This design was run with a modified .lib file in place of the original IHP SG13G2 PDK's. Gate delays, capacitances and power were changed (see the excerpt below), so these are not the results of the original IHP SG13G2. The PDK's .lef, .gds and wire RC files are unchanged.

**config.mk**
```make
export PLATFORM = ihp-sg13g2
export DESIGN_NAME = cpe_retry_ctrl_flat
export DESIGN_NICKNAME = d
export VERILOG_FILES = /design/src/rtl/cpe_pkg.sv /design/src/rtl/cpe_retry_ctrl_if.sv /design/src/rtl/cpe_retry_ctrl_detector.sv /design/src/rtl/cpe_retry_ctrl.sv /design/src/flat_wrapper.sv
export SDC_FILE = /design/constraint.sdc
export NUM_CORES = 1
export LEC_CHECK = 0
export BUFFER_PORTS_ARGS = -buffer_cell sg13g2_buf_4
export CORE_ASPECT_RATIO = 2
export CORE_UTILIZATION = 45
export DETAILED_ROUTE_END_ITERATION = 8
export LIB_FILES = /design/modified/sg13g2_stdcell_typ_1p20V_25C.lib
export PLACE_DENSITY = 0.69
export SKIP_LAST_GASP = 1
export SLEW_MARGIN = 20
export SYNTH_ARGS = -nofsm -noshare
export SYNTH_HDL_FRONTEND = slang
export SYNTH_SLANG_ARGS = --single-unit
```
**constraint.sdc**
```tcl
create_clock -name clk -period 2.48 [get_ports clk]
set_clock_uncertainty 0.15 [all_clocks]
set_input_delay 0.496 -clock clk [delete_from_list [all_inputs] [get_ports clk]]
set_output_delay 0.496 -clock clk [all_outputs]
set_load 0.05 [all_outputs]
```
**src/rtl/cpe_pkg.sv**
```systemverilog
// ---------------------------------------------------------------------------
// cpe_pkg
// Shared definitions for the check-and-retry controller slice:
//   CW_W        codeword / syndrome width
//   ERRCNT_W    width of the optional saturating error counter
//   RETRY_W     width of the per-transaction retry counter
//   PARITY_POLY parity-check polynomial h(x) of the cyclic code; a codeword
//               c(x) is clean when c(x)*h(x) mod (x^15 + 1) is zero
//   state_t     controller FSM states
//   rotl_cw     cyclic left rotation of a codeword-wide vector
// ---------------------------------------------------------------------------
package cpe_pkg;

   localparam int CW_W     = 15;
   localparam int ERRCNT_W = 8;
   localparam int RETRY_W  = 4;

   // h(x) = 1 + x^4 + x^6 + x^7; generator is g(x) = 1 + x^4 + x^6 + x^7 + x^8
   localparam logic [CW_W-1:0] PARITY_POLY = 15'h00D1;

   typedef enum logic [2:0] {
      IDLE  = 3'd0,
      CHECK = 3'd1,
      EVAL  = 3'd2,
      RETRY = 3'd3,
      OUT   = 3'd4
   } state_t;

   // Multiplying by x^n modulo (x^15 + 1) is a left rotation by n.
   function automatic logic [CW_W-1:0] rotl_cw(input logic [CW_W-1:0] v,
                                               input int unsigned     n);
      logic [2*CW_W-1:0] dbl;
      dbl = {v, v} << n;
      return dbl[2*CW_W-1 -: CW_W];
   endfunction

endpackage

```
**src/rtl/cpe_retry_ctrl_if.sv**
```systemverilog
// ---------------------------------------------------------------------------
// cpe_retry_ctrl_if
// Handshake bundle between the CPE datapath, the retry controller and the
// downstream consumer.
//   in_valid / in_ready / in_cw       codeword from upstream
//   retry_req                         recompute request back to upstream
//   out_valid / out_ready             result handshake to downstream
//   out_cw / out_fatal / out_syndrome result payload
// Modports:
//   master  the environment (upstream + downstream side)
//   slave   the retry controller
// ---------------------------------------------------------------------------
interface cpe_retry_ctrl_if;

   logic                       in_valid;
   logic                       in_ready;
   logic [cpe_pkg::CW_W-1:0]   in_cw;
   logic                       retry_req;
   logic                       out_valid;
   logic                       out_ready;
   logic [cpe_pkg::CW_W-1:0]   out_cw;
   logic                       out_fatal;
   logic [cpe_pkg::CW_W-1:0]   out_syndrome;

   modport master (
      output in_valid,
      output in_cw,
      output out_ready,
      input  in_ready,
      input  retry_req,
      input  out_valid,
      input  out_cw,
      input  out_fatal,
      input  out_syndrome
   );

   modport slave (
      input  in_valid,
      input  in_cw,
      input  out_ready,
      output in_ready,
      output retry_req,
      output out_valid,
      output out_cw,
      output out_fatal,
      output out_syndrome
   );

endinterface

```
**src/rtl/cpe_retry_ctrl_detector.sv**
```systemverilog
// ---------------------------------------------------------------------------
// detector
// Combinational codeword detector for the (15,7) cyclic code.
//   c      in   codeword, bit 0 = c[0]
//   s      out  syndrome = c(x) * h(x) mod (x^15 + 1); zero for any codeword
//   error  out  syndrome is nonzero
// ---------------------------------------------------------------------------
module detector
   import cpe_pkg::*;
(
   input  logic [CW_W-1:0] c,
   output logic [CW_W-1:0] s,
   output logic            error
);

   // Each set bit i of c contributes h(x) * x^i, i.e. h rotated left by i.
   always_comb begin
      s = '0;
      for (int i = 0; i < CW_W; i++) begin
         if (c[i]) begin
            s = s ^ rotl_cw(PARITY_POLY, i);
         end
      end
   end

   assign error = |s;

endmodule

```
**src/rtl/cpe_retry_ctrl.sv**
```systemverilog
// ---------------------------------------------------------------------------
// cpe_retry_ctrl
// Check-and-retry controller downstream of the codeword detector. A codeword
// is registered, its syndrome registered, and the result is either delivered
// or a recompute is requested from upstream. Once MAX_RETRY retries of the
// same transaction have been spent, the codeword is delivered with out_fatal.
//
// Parameters:
//   MAX_RETRY  retries allowed per transaction before a fatal delivery (0..15)
// Ports:
//   clk        single clock, rising edge
//   rst        asynchronous, active-high reset
//   err_count  saturating count of nonzero syndromes (only with CPE_ERR_COUNT_EN)
//   bus        cpe_retry_ctrl_if.slave handshake bundle
// Build option:
//   CPE_ERR_COUNT_EN  adds the err_count port and its 8-bit saturating counter
//
// state | meaning
// ------+-----------------------------------------------------------------
// IDLE  | in_ready=1, waiting for a codeword
// CHECK | detector evaluates cw_q, syndrome and error flag are registered
// EVAL  | choose clean delivery, retry, or fatal delivery
// RETRY | retry_req=1 for one cycle, then back to IDLE for the resend
// OUT   | out_valid=1, payload held until out_ready
// ---------------------------------------------------------------------------
module cpe_retry_ctrl
   import cpe_pkg::*;
#(
   parameter int MAX_RETRY = 3
)
(
   input  logic                clk,
   input  logic                rst,
`ifdef CPE_ERR_COUNT_EN
   output logic [ERRCNT_W-1:0] err_count,
`endif
   cpe_retry_ctrl_if.slave     bus
);

   localparam logic [RETRY_W-1:0] MAX_Q = RETRY_W'(MAX_RETRY);

   state_t              state;
   logic [CW_W-1:0]     cw_q;
   logic [CW_W-1:0]     syn_q;
   logic                err_q;
   logic [RETRY_W-1:0]  retry_cnt;
   logic                fatal_q;
   logic                in_ready_q;
   logic                retry_req_q;
   logic                out_valid_q;

   logic [CW_W-1:0]     det_s;
   logic                det_err;

   detector u_detector (
      .c     (cw_q),
      .s     (det_s),
      .error (det_err)
   );

   // All handshake outputs are flops so retry_req and out_valid are glitch-free.
   always_ff @(posedge clk or posedge rst) begin
      if (rst) begin
         state       <= IDLE;
         cw_q        <= '0;
         syn_q       <= '0;
         err_q       <= 1'b0;
         retry_cnt   <= '0;
         fatal_q     <= 1'b0;
         in_ready_q  <= 1'b1;
         retry_req_q <= 1'b0;
         out_valid_q <= 1'b0;
      end else begin
         retry_req_q <= 1'b0;
         unique case (state)
            IDLE: begin
               if (bus.in_valid) begin
                  cw_q       <= bus.in_cw;
                  fatal_q    <= 1'b0;
                  in_ready_q <= 1'b0;
                  state      <= CHECK;
               end
            end
            CHECK: begin
               syn_q <= det_s;
               err_q <= det_err;
               state <= EVAL;
            end
            EVAL: begin
               if (!err_q) begin
                  fatal_q     <= 1'b0;
                  out_valid_q <= 1'b1;
                  state       <= OUT;
               end else if (retry_cnt < MAX_Q) begin
                  retry_cnt   <= retry_cnt + 1'b1;
                  retry_req_q <= 1'b1;
                  state       <= RETRY;
               end else begin
                  fatal_q     <= 1'b1;
                  out_valid_q <= 1'b1;
                  state       <= OUT;
               end
            end
            RETRY: begin
               // retry_cnt is kept: the resend belongs to the same transaction
               in_ready_q <= 1'b1;
               state      <= IDLE;
            end
            OUT: begin
               if (bus.out_ready) begin
                  out_valid_q <= 1'b0;
                  retry_cnt   <= '0;
                  in_ready_q  <= 1'b1;
                  state       <= IDLE;
               end
            end
            default: begin
               out_valid_q <= 1'b0;
               in_ready_q  <= 1'b1;
               state       <= IDLE;
            end
         endcase
      end
   end

`ifdef CPE_ERR_COUNT_EN
   logic [ERRCNT_W-1:0] err_cnt_q;

   always_ff @(posedge clk or posedge rst) begin
      if (rst) begin
         err_cnt_q <= '0;
      end else if (state == CHECK && det_err && err_cnt_q != {ERRCNT_W{1'b1}}) begin
         err_cnt_q <= err_cnt_q + 1'b1;
      end
   end

   assign err_count = err_cnt_q;
`endif

   assign bus.in_ready     = in_ready_q;
   assign bus.retry_req    = retry_req_q;
   assign bus.out_valid    = out_valid_q;
   assign bus.out_cw       = cw_q;
   assign bus.out_fatal    = fatal_q;
   assign bus.out_syndrome = syn_q;

endmodule

```
**src/flat_wrapper.sv**
```systemverilog
// flat-port wrapper written by rule: the top's interface ports become plain ports
module cpe_retry_ctrl_flat import cpe_pkg::*;
#(
   parameter int MAX_RETRY = 3
)
  (clk, rst, bus_in_valid, bus_in_cw, bus_out_ready, bus_in_ready, bus_retry_req, bus_out_valid, bus_out_cw, bus_out_fatal, bus_out_syndrome);
  cpe_retry_ctrl_if bus_i ();
  input  logic clk;
  input  logic rst;
  input wire logic [$bits(bus_i.in_valid)-1:0] bus_in_valid;
  input wire logic [$bits(bus_i.in_cw)-1:0] bus_in_cw;
  input wire logic [$bits(bus_i.out_ready)-1:0] bus_out_ready;
  output wire logic [$bits(bus_i.in_ready)-1:0] bus_in_ready;
  output wire logic [$bits(bus_i.retry_req)-1:0] bus_retry_req;
  output wire logic [$bits(bus_i.out_valid)-1:0] bus_out_valid;
  output wire logic [$bits(bus_i.out_cw)-1:0] bus_out_cw;
  output wire logic [$bits(bus_i.out_fatal)-1:0] bus_out_fatal;
  output wire logic [$bits(bus_i.out_syndrome)-1:0] bus_out_syndrome;
  assign bus_i.in_valid = bus_in_valid;
  assign bus_i.in_cw = bus_in_cw;
  assign bus_i.out_ready = bus_out_ready;
  assign bus_in_ready = bus_i.in_ready;
  assign bus_retry_req = bus_i.retry_req;
  assign bus_out_valid = bus_i.out_valid;
  assign bus_out_cw = bus_i.out_cw;
  assign bus_out_fatal = bus_i.out_fatal;
  assign bus_out_syndrome = bus_i.out_syndrome;
  cpe_retry_ctrl #(.MAX_RETRY(MAX_RETRY)) u_core (.clk(clk), .rst(rst), .bus(bus_i));
endmodule
```
**ihp-sg13g2_excerpts/config.mk**
```make
# Some lines of ihp-sg13g2/config.mk
# A value set with ?= is a default, which the design's own settings replace.
export DONT_USE_CELLS += \
sg13g2_lgcp_1 \
sg13g2_sighold \
sg13g2_slgcp_1 \
sg13g2_dfrbp_2
export IO_PLACER_V ?= Metal2
export IO_PLACER_H ?= Metal3
export CORE_MARGIN ?= 17.5
export PLACE_DENSITY ?= 0.65
export MIN_ROUTING_LAYER    ?= Metal2
export MAX_ROUTING_LAYER    ?= Metal5
```
**ihp-sg13g2_excerpts/tech.lef**
```lef
# Some lines of ihp-sg13g2/lef/sg13g2_tech.lef
LAYER Metal2
  TYPE ROUTING ;
  DIRECTION VERTICAL ;
  PITCH 0.48 ;
  WIDTH 0.20 ;
END Metal2
LAYER Metal3
  TYPE ROUTING ;
  DIRECTION HORIZONTAL ;
  PITCH 0.42 ;
  WIDTH 0.20 ;
END Metal3
LAYER Metal4
  TYPE ROUTING ;
  DIRECTION VERTICAL ;
  PITCH 0.48 ;
  WIDTH 0.20 ;
END Metal4
LAYER Metal5
  TYPE ROUTING ;
  DIRECTION HORIZONTAL ;
  PITCH 0.42 ;
  WIDTH 0.20 ;
END Metal5
# Some lines of ihp-sg13g2/lef/sg13g2_stdcell.lef
SITE CoreSite
  CLASS CORE ;
  SIZE 0.48 BY 3.78 ;
END CoreSite
```
**ihp-sg13g2_excerpts/setRC.tcl**
```tcl
# Some lines of ihp-sg13g2/setRC.tcl
# Resistance in kohm and capacitance in pF, per um of wire. Final timing uses extracted values instead.
set_layer_rc -layer Metal2 -resistance 2.53519E-03 -capacitance 1.69121E-04
set_layer_rc -layer Metal3 -resistance 1.54329E-03 -capacitance 1.82832E-04
set_layer_rc -layer Metal4 -resistance 6.31424E-04 -capacitance 1.66454E-04
set_layer_rc -layer Metal5 -resistance 6.84051E-04 -capacitance 8.57431E-05
set_wire_rc -signal -resistance 2.07259E-03 -capacitance 1.73072E-04
set_wire_rc -clock -resistance 2.48603E-03 -capacitance 1.44812E-04
```
**ihp-sg13g2_excerpts/modified/cells.lib**
```liberty
/* modified .lib: these are not the original PDK's values */
/* Excerpt of the modified library that the flow read. It holds, for a selection of cell families,
   the type with the most instances after synthesis of the first run. Some cells of the worst setup
   path after layout of the first run are included. Some of that path's arcs have their delay table,
   with only the index points near the path's slews and loads. The other tables are samples, cut to
   their first index points. Everything else is left out. */
/* /design/modified/sg13g2_stdcell_typ_1p20V_25C.lib (modified) */
library (sg13g2_stdcell_typ_1p20V_25C) {
  delay_model : table_lookup;
  capacitive_load_unit (1,pf);
  leakage_power_unit : "1pW";
  time_unit : "1ns";
  voltage_unit : "1V";
  nom_voltage : 1.2;
  power_lut_template (POWER_7x7ds1) {
    variable_1 : input_transition_time;
    variable_2 : total_output_net_capacitance;
  }
  lu_table_template (TIMING_DELAY_7x7ds1) {
    variable_1 : input_net_transition;
    variable_2 : total_output_net_capacitance;
  }
  power_lut_template (passive_POWER_7x1ds1) {
    variable_1 : input_transition_time;
  }
  cell (sg13g2_a21oi_1) {
    area : 9.072;
    cell_leakage_power : 51.5147;
    pin (Y) {
      direction : "output";
      function : "!((A1*A2)+B1)";
      timing () {
        related_pin : "A1";
        timing_sense : negative_unate;
        timing_type : combinational;
        cell_rise (TIMING_DELAY_7x7ds1) {
          index_1 ("0.0186, 0.0966, 0.174");
          index_2 ("0.001, 0.0234, 0.039");
          values ( \
            "0.0703653, 0.268054, 0.403104", \
            "0.108972, 0.316743, 0.452429", \
            "0.130105, 0.357678, 0.49509" \
          );
        }
      }
    }
    pin (A1) {
      direction : "input";
      capacitance : 0.00265225;
      rise_capacitance : 0.00262761;
      fall_capacitance : 0.00267689;
    }
    pin (A2) {
      direction : "input";
      capacitance : 0.00268355;
      rise_capacitance : 0.00272432;
      fall_capacitance : 0.00264278;
    }
    pin (B1) {
      direction : "input";
      capacitance : 0.0025329;
      rise_capacitance : 0.00259494;
      fall_capacitance : 0.00247086;
    }
  }
  cell (sg13g2_and2_1) {
    area : 9.072;
    cell_leakage_power : 75.6855;
    pin (X) {
      direction : "output";
      function : "(A*B)";
      timing () {
        related_pin : "A";
        timing_sense : positive_unate;
        timing_type : combinational;
        cell_rise (TIMING_DELAY_7x7ds1) {
          index_1 ("0.0186, 0.0966, 0.174");
          index_2 ("0.001, 0.0234");
          values ( \
            "0.0908276, 0.185062", \
            "0.134927, 0.230496", \
            "0.163867, 0.260567" \
          );
        }
      }
    }
    pin (A) {
      direction : "input";
      capacitance : 0.00180522;
      rise_capacitance : 0.0018065;
      fall_capacitance : 0.00180393;
    }
    pin (B) {
      direction : "input";
      capacitance : 0.00180065;
      rise_capacitance : 0.00183854;
      fall_capacitance : 0.00176275;
    }
  }
  cell (sg13g2_buf_4) {
    area : 14.5152;
    pin (X) {
      direction : "output";
      function : "A";
      timing () {
        related_pin : "A";
        timing_sense : positive_unate;
        timing_type : combinational;
        cell_rise (TIMING_DELAY_7x7ds1) {
          index_1 ("0.174, 0.3294");
          index_2 ("0.001, 0.0936, 0.156");
          values ( \
            "0.214524, 0.334214, 0.400087", \
            "0.280884, 0.408677, 0.472882" \
          );
        }
      }
    }
    pin (A) {
      direction : "input";
      capacitance : 0.00259151;
      rise_capacitance : 0.00270144;
      fall_capacitance : 0.00248158;
    }
  }
  cell (sg13g2_buf_8) {
    area : 23.5872;
    cell_leakage_power : 353.272;
    pin (X) {
      direction : "output";
      function : "A";
    }
    pin (A) {
      direction : "input";
      capacitance : 0.00599605;
      rise_capacitance : 0.0060962;
      fall_capacitance : 0.0058959;
    }
  }
  cell (sg13g2_dfrbpq_1) {
    area : 48.9888;
    cell_leakage_power : 229.732;
    pin (Q) {
      direction : "output";
      function : "IQ";
      timing () {
        related_pin : "CLK";
        timing_sense : non_unate;
        timing_type : rising_edge;
        cell_rise (TIMING_DELAY_7x7ds1) {
          index_1 ("0.0186, 0.0966");
          index_2 ("0.039, 0.0648");
          values ( \
            "0.264872, 0.336742", \
            "0.303134, 0.374646" \
          );
        }
      }
    }
    pin (CLK) {
      direction : "input";
      capacitance : 0.00207726;
      rise_capacitance : 0.00222701;
      fall_capacitance : 0.00190255;
      internal_power () {
        rise_power (passive_POWER_7x1ds1) {
          index_1 ("0.0186, 0.0966");
          values ( \
            "0.0082851, 0.00799537" \
          );
        }
      }
    }
    pin (D) {
      direction : "input";
      capacitance : 0.00106471;
      rise_capacitance : 0.00105715;
      fall_capacitance : 0.00107229;
    }
    pin (RESET_B) {
      direction : "input";
      capacitance : 0.00381499;
      rise_capacitance : 0.00382244;
      fall_capacitance : 0.00380879;
    }
    ff (IQ,IQN) {
      clear : "RESET_B'";
      clocked_on : "CLK";
      next_state : "D";
    }
  }
  cell (sg13g2_inv_1) {
    area : 5.4432;
    cell_leakage_power : 49.1425;
    pin (Y) {
      direction : "output";
      function : "!(A)";
      timing () {
        related_pin : "A";
        timing_sense : negative_unate;
        timing_type : combinational;
        cell_rise (TIMING_DELAY_7x7ds1) {
          index_1 ("0.0186, 0.0966, 0.174");
          index_2 ("0.001, 0.0234");
          values ( \
            "0.0220042, 0.0908397", \
            "0.0426217, 0.136296", \
            "0.0529215, 0.172302" \
          );
        }
      }
    }
    pin (A) {
      direction : "input";
      capacitance : 0.00232263;
      rise_capacitance : 0.00236455;
      fall_capacitance : 0.00228073;
    }
  }
  cell (sg13g2_mux2_1) {
    area : 18.144;
    cell_leakage_power : 108.389;
    pin (X) {
      direction : "output";
      function : "(!S*A0)+(S*A1)";
      timing () {
        related_pin : "A0";
        timing_sense : positive_unate;
        timing_type : combinational;
        cell_rise (TIMING_DELAY_7x7ds1) {
          index_1 ("0.0186, 0.0966");
          index_2 ("0.001, 0.0234");
          values ( \
            "0.0762072, 0.144328", \
            "0.110464, 0.178905" \
          );
        }
      }
      internal_power () {
        related_pin : "S";
        rise_power (POWER_7x7ds1) {
          index_1 ("0.0186, 0.0966");
          index_2 ("0.001, 0.0234");
          values ( \
            "0.00862293, 0.0089845", \
            "0.00853616, 0.00887939" \
          );
        }
      }
    }
    pin (A0) {
      direction : "input";
      capacitance : 0.00247469;
      rise_capacitance : 0.00251248;
      fall_capacitance : 0.00243689;
    }
    pin (A1) {
      direction : "input";
      capacitance : 0.0025673;
      rise_capacitance : 0.00260494;
      fall_capacitance : 0.00252966;
    }
    pin (S) {
      direction : "input";
      capacitance : 0.00449478;
      rise_capacitance : 0.00453597;
      fall_capacitance : 0.00445359;
    }
  }
  cell (sg13g2_nand2_1) {
    area : 7.2576;
    cell_leakage_power : 51.9972;
    pin (Y) {
      direction : "output";
      function : "!(A*B)";
      timing () {
        related_pin : "A";
        timing_sense : negative_unate;
        timing_type : combinational;
        cell_rise (TIMING_DELAY_7x7ds1) {
          index_1 ("0.0186, 0.0966");
          index_2 ("0.001, 0.0234, 0.039");
          values ( \
            "0.0258985, 0.0990207, 0.148309", \
            "0.0498244, 0.147645, 0.198692" \
          );
        }
      }
    }
    pin (A) {
      direction : "input";
      capacitance : 0.00239532;
      rise_capacitance : 0.00242994;
      fall_capacitance : 0.0023607;
    }
    pin (B) {
      direction : "input";
      capacitance : 0.00247184;
      rise_capacitance : 0.0025697;
      fall_capacitance : 0.00237397;
    }
  }
  cell (sg13g2_nor2_1) {
    area : 7.2576;
    cell_leakage_power : 64.6803;
    pin (Y) {
      direction : "output";
      function : "!(A+B)";
      timing () {
        related_pin : "A";
        timing_sense : negative_unate;
        timing_type : combinational;
        cell_rise (TIMING_DELAY_7x7ds1) {
          index_1 ("0.0186, 0.0966, 0.174");
          index_2 ("0.001, 0.0234, 0.039");
          values ( \
            "0.0612439, 0.252459, 0.383536", \
            "0.0957915, 0.297898, 0.429417", \
            "0.114563, 0.337546, 0.470742" \
          );
        }
      }
    }
    pin (A) {
      direction : "input";
      capacitance : 0.00240214;
      rise_capacitance : 0.00237962;
      fall_capacitance : 0.00242465;
    }
    pin (B) {
      direction : "input";
      capacitance : 0.00230606;
      rise_capacitance : 0.00236429;
      fall_capacitance : 0.00224782;
    }
  }
  cell (sg13g2_o21ai_1) {
    area : 9.072;
    cell_leakage_power : 86.1152;
    pin (Y) {
      direction : "output";
      function : "!((A1+A2)*B1)";
      timing () {
        related_pin : "A1";
        timing_sense : negative_unate;
        timing_type : combinational;
        cell_rise (TIMING_DELAY_7x7ds1) {
          index_1 ("0.0186, 0.0966, 0.174");
          index_2 ("0.001, 0.0234");
          values ( \
            "0.0561469, 0.187847", \
            "0.0800926, 0.215067", \
            "0.0956626, 0.238363" \
          );
        }
      }
    }
    pin (A1) {
      direction : "input";
      capacitance : 0.00330412;
      rise_capacitance : 0.0033949;
      fall_capacitance : 0.00321334;
    }
    pin (A2) {
      direction : "input";
      capacitance : 0.00327379;
      rise_capacitance : 0.00345699;
      fall_capacitance : 0.00309059;
    }
    pin (B1) {
      direction : "input";
      capacitance : 0.00314544;
      rise_capacitance : 0.00323363;
      fall_capacitance : 0.00305725;
    }
  }
  cell (sg13g2_or3_1) {
    area : 12.7008;
    cell_leakage_power : 71.9346;
    pin (X) {
      direction : "output";
      function : "(A+B+C)";
      timing () {
        related_pin : "A";
        timing_sense : positive_unate;
        timing_type : combinational;
        cell_rise (TIMING_DELAY_7x7ds1) {
          index_1 ("0.0186, 0.0966, 0.174");
          index_2 ("0.001, 0.0234, 0.039");
          values ( \
            "0.0639108, 0.130875, 0.174148", \
            "0.104388, 0.171742, 0.214976", \
            "0.131907, 0.200342, 0.243538" \
          );
        }
      }
    }
    pin (A) {
      direction : "input";
      capacitance : 0.00267206;
      rise_capacitance : 0.00268295;
      fall_capacitance : 0.00266117;
    }
    pin (B) {
      direction : "input";
      capacitance : 0.00260346;
      rise_capacitance : 0.00264131;
      fall_capacitance : 0.00256561;
    }
    pin (C) {
      direction : "input";
      capacitance : 0.00247517;
      rise_capacitance : 0.00257437;
      fall_capacitance : 0.00237598;
    }
  }
  cell (sg13g2_xnor2_1) {
    area : 14.5152;
    cell_leakage_power : 70.1161;
    pin (Y) {
      direction : "output";
      function : "!(A^B)";
      timing () {
        related_pin : "A";
        timing_sense : non_unate;
        timing_type : combinational;
        cell_rise (TIMING_DELAY_7x7ds1) {
          index_1 ("0.0186, 0.0966");
          index_2 ("0.001, 0.0234");
          values ( \
            "0.0429729, 0.147268", \
            "0.0647309, 0.172681" \
          );
        }
      }
      internal_power () {
        related_pin : "B";
        rise_power (POWER_7x7ds1) {
          index_1 ("0.0186, 0.0966, 0.174");
          index_2 ("0.001, 0.0234, 0.039");
          values ( \
            "0.0047728, 0.00475296, 0.00464468", \
            "0.00457048, 0.00466507, 0.00464209", \
            "0.00457383, 0.00467344, 0.00464044" \
          );
        }
      }
    }
    pin (A) {
      direction : "input";
      capacitance : 0.00387904;
      rise_capacitance : 0.00390194;
      fall_capacitance : 0.00385613;
    }
    pin (B) {
      direction : "input";
      capacitance : 0.00351093;
      rise_capacitance : 0.00352563;
      fall_capacitance : 0.00349624;
    }
  }
}
```
The following results are with the modified .lib, not the original.
# [Word level (Yosys, flattened, before mapping)]
# Index checks and enable logic that the tools add are counted.
# Widths: inputs -> output; s select.
[totals] reg_bits=42 input_bits=19 output_inout_bits=34 wordCells=84
[op_classes] n_addsub=1 magnitude_cmp=1 eq_ne=9 muxes=36 bitwise_logic=16 reduce_logical=12
[ops] cell="$mux 15" count=4
[ops] cell="$not 4->4" count=13
[ops] cell="$mux 14" count=3
[ops] cell="$mux 13" count=2
[ops] cell="$mux 12" count=2
[ops] cell="$reduce_or 15->1" count=1
[ops] cell="$mux 3" count=4
[ops] cell="$mux 4" count=3
[ops] cell="$pmux 3 s4" count=1
[ops] cell="$mux 11" count=1
[ops] cell="$mux 10" count=1
[ops] cell="$mux 1" count=9
[ops] cell="$mux 9" count=1
[ops] cell="$reduce_and 3->1" count=3
[ops] cell="$mux 8" count=1
[ops] cell="$pmux 4 s2" count=1
[ops] cell="$eq 3x2->1 const B" count=2
[ops] cell="$pmux 1 s3" count=2
[ops] cell="$add 4x1->4 const B" count=1
[ops] cell="$lt 4x2->1 const B" count=1
[ops] cell="$ne 2x1->1 const B" count=2
[ops] cell="$ne 2x2->1 const B" count=2
[ops] cell="$not 3->4" count=1
[ops] cell="$reduce_and 2->1" count=2
[ops] cell="other kinds (10)" count=12

# [Longest topological paths before layout]
# Gate-level depths: netlist of the first run.
[logic_depth] ltp_word=30 depth_mapped=6 ltp_nobuf=5

# [Hierarchy]
# Synthesis of the first run repeated with hierarchy kept, for this count alone.
[unflattened] cells_unflattened=169 hier_area_um2=3795.7
[modules_own_cells] mod="cpe_retry_ctrl" instances=1 cells_each=121 area_per_inst_um2=3091.7 seq_area_each_um2=2057.5
[modules_own_cells] mod="detector" instances=1 cells_each=48 area_per_inst_um2=704.0 seq_area_each_um2=0.0

# [Worst setup path before layout of the first run]
# Ideal clock, no wire load.
[synth_path] kind="register -> register" from="register u_core.cw_q[11], in the netlist u_core.bus.out_cw[11]" to="register u_core.err_q" setup_time_ns=0.130 arrival_time_ns=1.039 required_ns=2.200 path_slack_ns=1.161 path_stages_with_launch=7 path_buffers=1 period_less_slack_ns=1.319 path_cell_list="dfrbpq_1 -> buf_2 -> xor2_1 -> xnor2_1 -> nand2_1 -> nor3_2 -> a21oi_1"
[synth_via] elab_chain_len=7 word_cells_on_any_way=8 classes_between="mux: 4; bitwise: 3; reduce/logical: 1"
[synth_rtl] item="start: declaration" line="cpe_retry_ctrl.sv:43" text="logic [CW_W-1:0] cw_q;"
[synth_rtl] item="start signal: assignment" line="cpe_retry_ctrl.sv:78" text="cw_q <= bus.in_cw;"
[synth_rtl] item="$mux 12 *" line="cpe_retry_ctrl_detector.sv:20" text="if (c[i]) begin"
[synth_rtl] item="$not 4->4 (no source line)"
[synth_rtl] item="$mux 13 *" line="cpe_retry_ctrl_detector.sv:20"
[synth_rtl] item="$mux 14 *" line="cpe_retry_ctrl_detector.sv:20"
[synth_rtl] item="$not 4->4 (no source line)"
[synth_rtl] item="$mux 15 *" line="cpe_retry_ctrl_detector.sv:20"
[synth_rtl] item="$reduce_or 15->1 *" line="cpe_retry_ctrl_detector.sv:26" text="assign error = |s;"
[synth_rtl] item="end signal: assignment" line="cpe_retry_ctrl.sv:86" text="err_q <= det_err;"
[synth_rtl] item="end: declaration" line="cpe_retry_ctrl.sv:45" text="logic err_q;"
# Mark *: on every way between the ends. The rest lies on a longest branch, timed or not.
# A chain may end at the register's enable or synchronous reset.

# [Worst setup path after layout of the first run]
[layout_path] from="register u_core.cw_q[11], in the netlist u_core.bus.out_cw[11]" to="output bus_out_cw[11]"
[layout_lines] item="end: declaration" line="flat_wrapper.sv:16" text="output wire logic [$bits(bus_i.out_cw)-1:0] bus_out_cw;"
# No word-level cell between the ends.

# [Use of the excerpt's cells after synthesis of the first run]
[synth_cells_by_type] lib_cell="dfrbpq_1" count=42 total_area_um2=2057.5
[synth_cells_by_type] lib_cell="xnor2_1" count=42 total_area_um2=609.6
[synth_cells_by_type] lib_cell="mux2_1" count=18 total_area_um2=326.6
[synth_cells_by_type] lib_cell="nor2_1" count=16 total_area_um2=116.1
[synth_cells_by_type] lib_cell="a21oi_1" count=15 total_area_um2=136.1
[synth_cells_by_type] lib_cell="o21ai_1" count=8 total_area_um2=72.6
[synth_cells_by_type] lib_cell="inv_1" count=6 total_area_um2=32.7
[synth_cells_by_type] lib_cell="buf_8" count=3 total_area_um2=70.8
[synth_cells_by_type] lib_cell="and2_1" count=3 total_area_um2=27.2
[synth_cells_by_type] lib_cell="nand2_1" count=3 total_area_um2=21.8
[synth_cells_by_type] lib_cell="buf_4" count=1 total_area_um2=14.5
[synth_cells_by_type] lib_cell="or3_1" count=1 total_area_um2=12.7
[synth_cells_by_type] lib_cell="other types (16)" count=26 total_area_um2=292.1
[synth_cells_by_type] lib_cell="all cells" count=184 total_area_um2=3790.2

# [Cell delays on the worst setup path of the routed design of the first run]
# Extracted parasitics: loads include the wires, and delays are computed at the effective capacitance, not at the whole load.
[layout_launch] kind="register -> output" launch_clk_at_ns=0.3347
[layout_arcs] lib_cell="dfrbpq_1" pins="CLK->Q" edges="rise->rise" wire_delay_in_ns=0.0000 input_slew_ns=0.0614 fanout=8 load_cap_pF=0.0426 cell_delay_ns=0.2955 out_arrival_ns=0.6302
[layout_arcs] lib_cell="buf_4" pins="A->X" edges="rise->rise" wire_delay_in_ns=0.0001 input_slew_ns=0.1773 fanout=1 load_cap_pF=0.0546 cell_delay_ns=0.2849 out_arrival_ns=0.9152
[layout_path_end] arrival_time_ns=0.9160 required_ns=1.8340 path_slack_ns=0.9180

The following results are with the modified .lib, not the original.
==> results of run 1 <==
[flip-flops by register name, summed over array words and instances, names as in the netlist]
signal / flops
u_core.bus.in_ready: 1
u_core.bus.out_cw: 15
u_core.bus.out_fatal: 1
u_core.bus.out_syndrome: 15
u_core.bus.out_valid: 1
u_core.bus.retry_req: 1
u_core.err_q: 1
u_core.retry_cnt: 4
u_core.state: 3
[placed cells by master (no fill, tap or decap), drive strengths merged]
cell type / netlist / final
mux2: 18 / 18
xor2: 3 / 3
a22oi: 1 / 1
nor2: 20 / 20
and2: 3 / 3
nand2b: 2 / 2
dfrbpq: 42 / 42
a21oi: 16 / 16
nand2: 4 / 4
xnor2: 42 / 42
inv: 6 / 12
or3: 1 / 1
nor3: 2 / 2
nand4: 1 / 1
nand3b: 1 / 1
o21ai: 8 / 8
a21o: 2 / 2
nand3: 2 / 2
and3: 1 / 1
or2: 1 / 1
buf: 6 / 73
nor2b: 2 / 2
[logic make-up (layout without fill, tap and decap cells)]
| logic type | count (synthesis) | count (layout) | synth area share, % |
|---|---|---|---|
| AOI/OAI and AO/OA | 27 | 27 | 6.844 |
| xor gates and xnor gates | 45 | 45 | 17.23 |
| buffers and inverters | 12 | 85 | 3.590 |
| DFF | 42 | 42 | 54.28 |
| muxes | 18 | 18 | 8.617 |
| and+or+nand+nor | 40 | 40 | 9.430 |
[metrics by stage]
step                util, %  setup slack (ns)
floorplan                 -             1.041
global placement      56.47            0.7728
detailed placement    56.47            0.7626
CTS                   58.50            0.8889
global route          58.50            0.7506
finish                58.50            0.9180
[power by group]
group | switching [mW] | internal [mW] | total (mW)
Combinational | 0.888 | 0.586 | 1.47
Clock | 0.120 | 0.105 | 0.226
Sequential | 0.217 | 1.00 | 1.22
[final timing paths]
path                       slack (ns)                    endpoint
max in group asynchronous        1.21  u_core.bus.out_syndrome[5]
hold reg to reg                  0.14        u_core.bus.out_valid
setup reg to reg                 0.99                u_core.err_q
setup / recovery                 0.92              bus_out_cw[11]
min in group asynchronous        0.35       u_core.bus.out_cw[14]
hold / removal                   0.14        u_core.bus.out_valid
[final cells by class]
type                    instances  area, um2
clock inverters                 6      32.66
multi-input cells             130       1597
clock buffers                   9      130.6
fillers                       433       3329
inverters                       6      32.66
flip-flops and latches         42       2058
repair buffers                 64      843.7
[per-layer routing]
metal,track usage [%],up-vias,part of all wire (%)
Metal4,0,0,2.4
Metal3,8.119,23,39
Metal1,-,796,-
Metal5,0,-,0
Metal2,17.38,611,59
==> out/results.tsv, run 1 <==
metric	value	unit
final_cell_count_no_fill	257	
coreArea	8023	um2
dp_hpwl	5441	um
clk_pin_slew	0.06	ns
rr_worst_depth	6	
wl	6645	um
vias_per_cell	5.564	
synth_nets	203	
max_stage_delay	0.30	ns
endpoint_kind	output pin	
gp_routability_congestion	0.5276	
cts_root_buf	buf_4	
rows	33	
area_growth	23.84	%
outcome	finished, final reports clean	
synth_common_cells	42 x dfrbpq_1, 42 x xnor2_1, 18 x mux2_1, 16 x nor2_1, 15 x a21oi_1	
max_slew_margin	87.15	%
final_cell_area	4694	um2
yosysTopAreaCell	dfrbpq_1	
dr_wl_metal3	2567	um
drv_fanout	0	
grt_pass1_wl	10380	um
vias	1430	
maxSlewViolCount	0	
grt_remaining_overflow	0	
hold_class	reg -> reg	
max_slew.worst_pin.slew	0.3222	ns
drt-pass1-iter-count	4	
total_power	2.920	mW
drive_gt1_share	26.85	%
hold_depth	2	
wl_metal2	3915	um
pin_count	53	
path_depth	1	
syn_area	3790	um2
whs	0.1419	ns
clock_latency	0.33	ns
irDropWorstVdd	4.435	mV
yosysWarnings	1	
seq_area_frac_synth	54.28	%
dieWidth	99.90	um
clock_path_buffers	2	
startpoint_type	flop	
drc	0	
cts-buffers-inserted	9	
first_global_vias	1490	
synth.area.top_cells	dfrbpq_1 54%, xnor2_1 16%, mux2_1 8.6%	
start_util	47.24	%
cp_top_family	flip-flops	
min_from	u_core.bus.out_valid	
leakage	169.5	nW
min_period	1.562	ns
syn_inst	184	
fmax	640.2	MHz
maxCapViolCount	0	
grt_usage	6.123	%
postCtsSetupBuffers	0	
cts_resized	0	
yosys_most_used_dff	dfrbpq_1	
avgSynthCellArea	20.60	um2
portBuffers	52	
finalSetupTns	0	ns
worst-path-buf-inv	1	
fin_crit_sh	62.98	%
nWellTaps	0	
grt_max_degree	9	
cts_sinks	42	
placedCellCount	242	
reg2reg_from	u_core.state[1]	
synth_top_cell_area_share	54.28	%
path_class	reg -> out	
dr_wl_metal4	162	um
final_antenna_net_count	0	
arrival	0.92	ns
first_iter_violations	87	
cts_tree	done	
required	1.83	ns
critPathLaunch	u_core.bus.out_cw[11]	
antenna_found_initial	0	
rsz0062_at_grt	no	
diodes	0	
power_density	622.2	nW/um2
path_max_fanout	8	
synth_cell_types	28	
die_y	164.8	um
wl_per_cell	25.86	um
die-area	16460	um2
setup_viol	0	
hold_violations	0	
cts_hold_buffers	0	
htree_levels	3	
crit_chain	buf_4	
ys_ff_latch	42	
fin_nets	272	
placed_area	4531	um2
slowest_stage	dfrbpq_1	
Note: power is estimated with default switching activity, not from simulation.
==> run 2, diff against run 1 <==
clock period = 1.47 ns   (was 2.48 ns; I/O delays follow)
The following results are with the modified .lib, not the original.
==> out/results.tsv, run 2 (same netlist as run 1, synthesis figures left out) <==
metric	value	unit	change
outcome	finished, final reports clean		
drive_gt1_share	26.06	%	-0.79 points
worst-path-buf-inv	1		unchanged
first_iter_violations	35		-60%
drt-pass1-iter-count	4		unchanged
min_from	bus_in_valid		
swShare	42.01	%	+0.056 points
max_stage_delay	0.29	ns	about the same
r2r-end	u_core.bus.out_syndrome[14]		
grt_max_degree	9		unchanged
final_cell_mix	61 x buf_4, 42 x xnor2_1, 42 x dfrbpq_1, 18 x mux2_1, 18 x buf_1		
seqPwrFrac	41.0	%	-0.8 points
final_common_cell	buf_4		
critPathLaunch	u_core.bus.out_cw[10]		
antenna_found_initial	0		unchanged
grt_pass1_wl	10500	um	+1.1%
hold_end	u_core.state[0]		
wl	6901	um	+3.9%
rsz0062_at_grt	no		
path_max_fanout	6		-2
wl_per_cell	24.30	um	-6.0%
finalSetupTns	0	ns	unchanged
irDropWorstVdd	6.839	mV	+54%
diodes	0		unchanged
vias_per_cell	5.218		-6.2%
clock_latency	0.34	ns	about the same
vias	1482		+3.6%
fin_crit_sh	92.14	%	
setup_viol	0		unchanged
htree_levels	3		unchanged
dieWidth	99.90	um	unchanged
gp_routability_congestion	0.5294		+0.34%
ff2ff_setup_slack	0.19	ns	-0.80 ns
rr_worst_depth	5		-1
cp_top_family	flip-flops		
power.share.clock	7.7	%	about the same
drc	0		unchanged
slowest_stage	dfrbpq_1		
die_y	164.8	um	unchanged
grt_remaining_overflow	0		unchanged
first_global_vias	1573		+5.6%
portBuffers	52		unchanged
hold_violations	0		unchanged
whs	0.08344	ns	-0.05848 ns
grt_usage	6.169	%	+0.045 points
max_slew.worst_pin.slew	0.2178	ns	-0.1044 ns
nWellTaps	0		unchanged
internal_power	2.900	mW	+71%
fillCellCount	398		-8.1%
required	1.03	ns	-0.80 ns
cts_root_buf	buf_4		
area_growth	32.84	%	
coreArea	8023	um2	unchanged
fin_nets	299		+9.9%
fmax	738.3	MHz	
drv_fanout	0		unchanged
switching_power	2.101	mW	+71%
power_density	993.2	nW/um2	+60%
hold_class	in -> reg		
cts-buffers-inserted	9		unchanged
min_period	1.355	ns	
cts_tree	done		
cts_sinks	42		unchanged
startpoint_type	flop		
clock_path_buffers	2		unchanged
endpoint_kind	output pin		
leakage	157.5	nW	-7.1%
crit_chain	buf_4		
reg2reg_from	u_core.state[0]		
max_slew_margin	91.32	%	+4.2 points
die-area	16460	um2	unchanged
hold_depth	3		+1
maxCapViolCount	0		unchanged
combPwrFrac	51.3	%	+0.8 points
path_class	reg -> out		
dp_hpwl	5588	um	+2.7%
final_antenna_net_count	0		unchanged
arrival	0.91	ns	about the same
maxSlewViolCount	0		unchanged
rows	33		unchanged
start_util	47.24	%	unchanged
pin_count	53		unchanged
clk_pin_slew	0.06	ns	about the same
[run 2: layer usage]
layer | wire [um] | track usage, %
Metal5 | 0 | 0
Metal4 | 63 | 0
Metal3 | 2584 | 8.509
Metal2 | 4253 | 17.09
[run 2: worst max-delay path by stage]
stage,endpoint,slack (ns),cells past startpoint
CTS,bus_out_cw[10],0.09,1
global placement,u_core.bus.out_cw[5],0.20,4
global route,u_core.bus.out_syndrome[3],0.03,5
finish,bus_out_cw[10],0.12,1
detailed placement,u_core.bus.out_cw[13],0.18,4
floorplan,u_core.err_q,0.15,6
[run 2: power groups by stage]
| stage | Combinational (mW) | Sequential, mW | Clock [mW] |
|---|---|---|---|
| floorplan | 1.19 | 2.66 | 0 |
| global placement | 2.54 | 2.08 | 0 |
| detailed placement | 2.57 | 2.08 | 0 |
| CTS | 2.58 | 2.06 | 0.398 |
| global route | 2.80 | 2.11 | 0.443 |
| finish | 2.57 | 2.05 | 0.385 |
[run 2: through the flow]
step | cell area (um2) | std cells | power, mW | util (%) | worst slack, ns
after detailed placement | 4627 | 254 | 4.650 | 57.67 | 0.1814
final | 5035 | 284 | 5.001 | 62.75 | 0.1155
after floorplan | 3790 | 184 | 3.849 | - | 0.1509
after global placement | 4627 | 254 | 4.615 | 57.67 | 0.1978
after global routing | 5035 | 284 | 5.353 | 62.75 | 0.02916
after CTS | 4790 | 269 | 5.041 | 59.70 | 0.09490
[run 2: cell type report]
| class | count | area, um2 | share of cell area [%] |
|---|---|---|---|
| Timing Repair Buffer | 91 | 1185 | 23.53 |
| Multi-Input combinational cell | 130 | 1597 | 31.71 |
| Sequential cell | 42 | 2058 | 40.86 |
| Clock buffer | 9 | 130.6 | 2.595 |
| Clock inverter | 6 | 32.66 | 0.6486 |
| Inverter | 6 | 32.66 | 0.6486 |
[run 2: repair_timing]
item / 4_1_cts / 5_1_grt
endpoints found under the hold margin: 0 / 15
hold buffers: 0 / 15
setup buffers: 0 / 0
resized for setup: 0 / 0
==> run 3, diff against run 2 <==
CELL_PAD_IN_SITES_DETAIL_PLACEMENT = 1   (was unset)
CELL_PAD_IN_SITES_GLOBAL_PLACEMENT = 1   (was unset)
CORE_UTILIZATION = 44   (was 45)
PLACE_DENSITY = unset   (was 0.69)
PLACE_DENSITY_LB_ADDON = 0.1   (was unset)
The following results are with the modified .lib, not the original.
==> out/results.tsv, run 3 (same netlist as run 1, synthesis figures left out) <==
metric	value	unit	change
outcome	finished, final reports clean		
reg2reg_from	u_core.retry_cnt[0]		
max_slew_margin	88.31	%	-3.0 points
min_from	bus_in_cw[6]		
maxSlewViolCount	0		unchanged
final_antenna_net_count	0		unchanged
grt_pass1_wl	12330	um	+17%
final_cell_mix	58 x buf_4, 42 x xnor2_1, 42 x dfrbpq_1, 18 x mux2_1, 16 x nor2_1		
path_class	reg -> out		
max_slew.worst_pin.slew	0.2931	ns	+0.07537 ns
worst_slack	0.07101	ns	-0.04446 ns
grt_usage	7.079	%	+0.91 points
first_iter_violations	97		+180%
drv_fanout	0		unchanged
wl_per_cell	28.78	um	+18%
diodes	0		unchanged
cp_top_family	flip-flops		
post-place-ws	0.06142	ns	-0.1200 ns
die_y	166.3	um	+0.89%
cts_tree	done		
antenna_found_initial	0		unchanged
drt-pass1-iter-count	4		unchanged
arrival	0.95	ns	+0.04 ns
dieWidth	100.6	um	+0.74%
drc	0		unchanged
clock_latency	0.34	ns	about the same
cts-buffers-inserted	9		unchanged
portBuffers	52		unchanged
wl	8030	um	+16%
dp_hpwl	6392	um	+14%
gp_routability_congestion	0.5198		-1.8%
endpoint_kind	output pin		
maxCapViolCount	0		unchanged
coreArea	8390	um2	+4.6%
power_density	1022	nW/um2	+2.9%
final_common_cell	buf_4		
vias	1599		+7.9%
path_max_fanout	6		unchanged
drive_gt1_share	26.52	%	+0.47 points
whs	0.05107	ns	-0.03236 ns
required	1.03	ns	about the same
grt_max_degree	9		unchanged
rows	34		+3.0%
irDropWorstVdd	5.740	mV	-16%
fin_nets	294		-1.7%
max_stage_delay	0.32	ns	+0.03 ns
area_growth	32.74	%	about the same
setup_viol	0		unchanged
nWellTaps	0		unchanged
first_global_vias	1724		+9.6%
hold_class	in -> reg		
fin_crit_sh	95.17	%	+3.0 points
cts_sinks	42		unchanged
critPathLaunch	u_core.bus.out_cw[0]		
startpoint_type	flop		
fmax	714.8	MHz	-3.2%
crit_chain	buf_4		
min_period	1.399	ns	+0.04446 ns
start_util	45.18	%	-2.1 points
htree_levels	3		unchanged
clk_pin_slew	0.07	ns	about the same
pin_count	53		unchanged
vias_per_cell	5.731		+9.8%
cts_root_buf	buf_4		
worst-path-buf-inv	1		unchanged
slowest_stage	dfrbpq_1		
clock_path_buffers	2		unchanged
hold_violations	0		unchanged
leakage	154.5	nW	-1.9%
grt_remaining_overflow	0		unchanged
die-area	16730	um2	+1.6%
run 3: cell types whose count changed in the layout (fill, tap and decap cells not counted):
cell / previous run / this run
buf_8: 0 / 4
dlygate4sd3_1: 15 / 14
buf_2: 6 / 5
buf_1: 18 / 14
buf_4: 61 / 58
run 3: report_power, final:
| part | internal (mW) | switching (mW) | total [mW] |
|---|---|---|---|
| clock | 0.177 | 0.213 | 0.391 |
| sequential | 1.69 | 0.372 | 2.06 |
| combinational | 1.08 | 1.61 | 2.69 |
run 3: worst paths after layout:
check | slack (ns) | end | cells past startpoint
hold / removal | 0.05 | u_core.bus.out_cw[6] | 2
hold reg to reg | 0.15 | u_core.bus.out_valid | 2
min in group asynchronous | 0.37 | u_core.bus.out_syndrome[13] | 3
max in group asynchronous | 0.59 | u_core.state[2] | 3
setup / recovery | 0.07 | bus_out_cw[0] | 1
setup reg to reg | 0.12 | u_core.retry_cnt[1] | 5
run 3: area by class of cell:
cell class	instances	area, um2
sequential	42	2058
inverter	6	32.66
clock inverter	6	32.66
clock buffer	9	130.6
multi-input combinational	130	1597
fill	515	3358
timing repair buffer	86	1181
run 3: through the flow:
step	setup TNS [ns]	util [%]	total power, mW	instance area [um2]	cells
detailed placement	0	54.61	4.705	4581	249
CTS	0	57.07	5.135	4788	265
finish	0	59.97	5.143	5031	279
global placement	0	54.61	4.618	4581	249
global route	-0.01505	59.97	5.520	5031	279
floorplan	0	-	3.849	3790	184
run 3: repair_timing:
action / 4_1_cts / 5_1_grt
setup buffers: 0 / 3
pin swaps: 0 / 1
resized for setup: 3 / 7
hold buffers: 1 / 13
hold endpoints to repair: 1 / 13
setup endpoints to repair: 3 / 13
run 3: layer usage:
layer | part of all wire, % | GRT usage, % | wire length (um)
Metal3 | 33 | 8.785 | 2674
Metal4 | 1.0 | 0.1649 | 82
Metal5 | 0 | 0 | 0
Metal2 | 66 | 20.34 | 5272
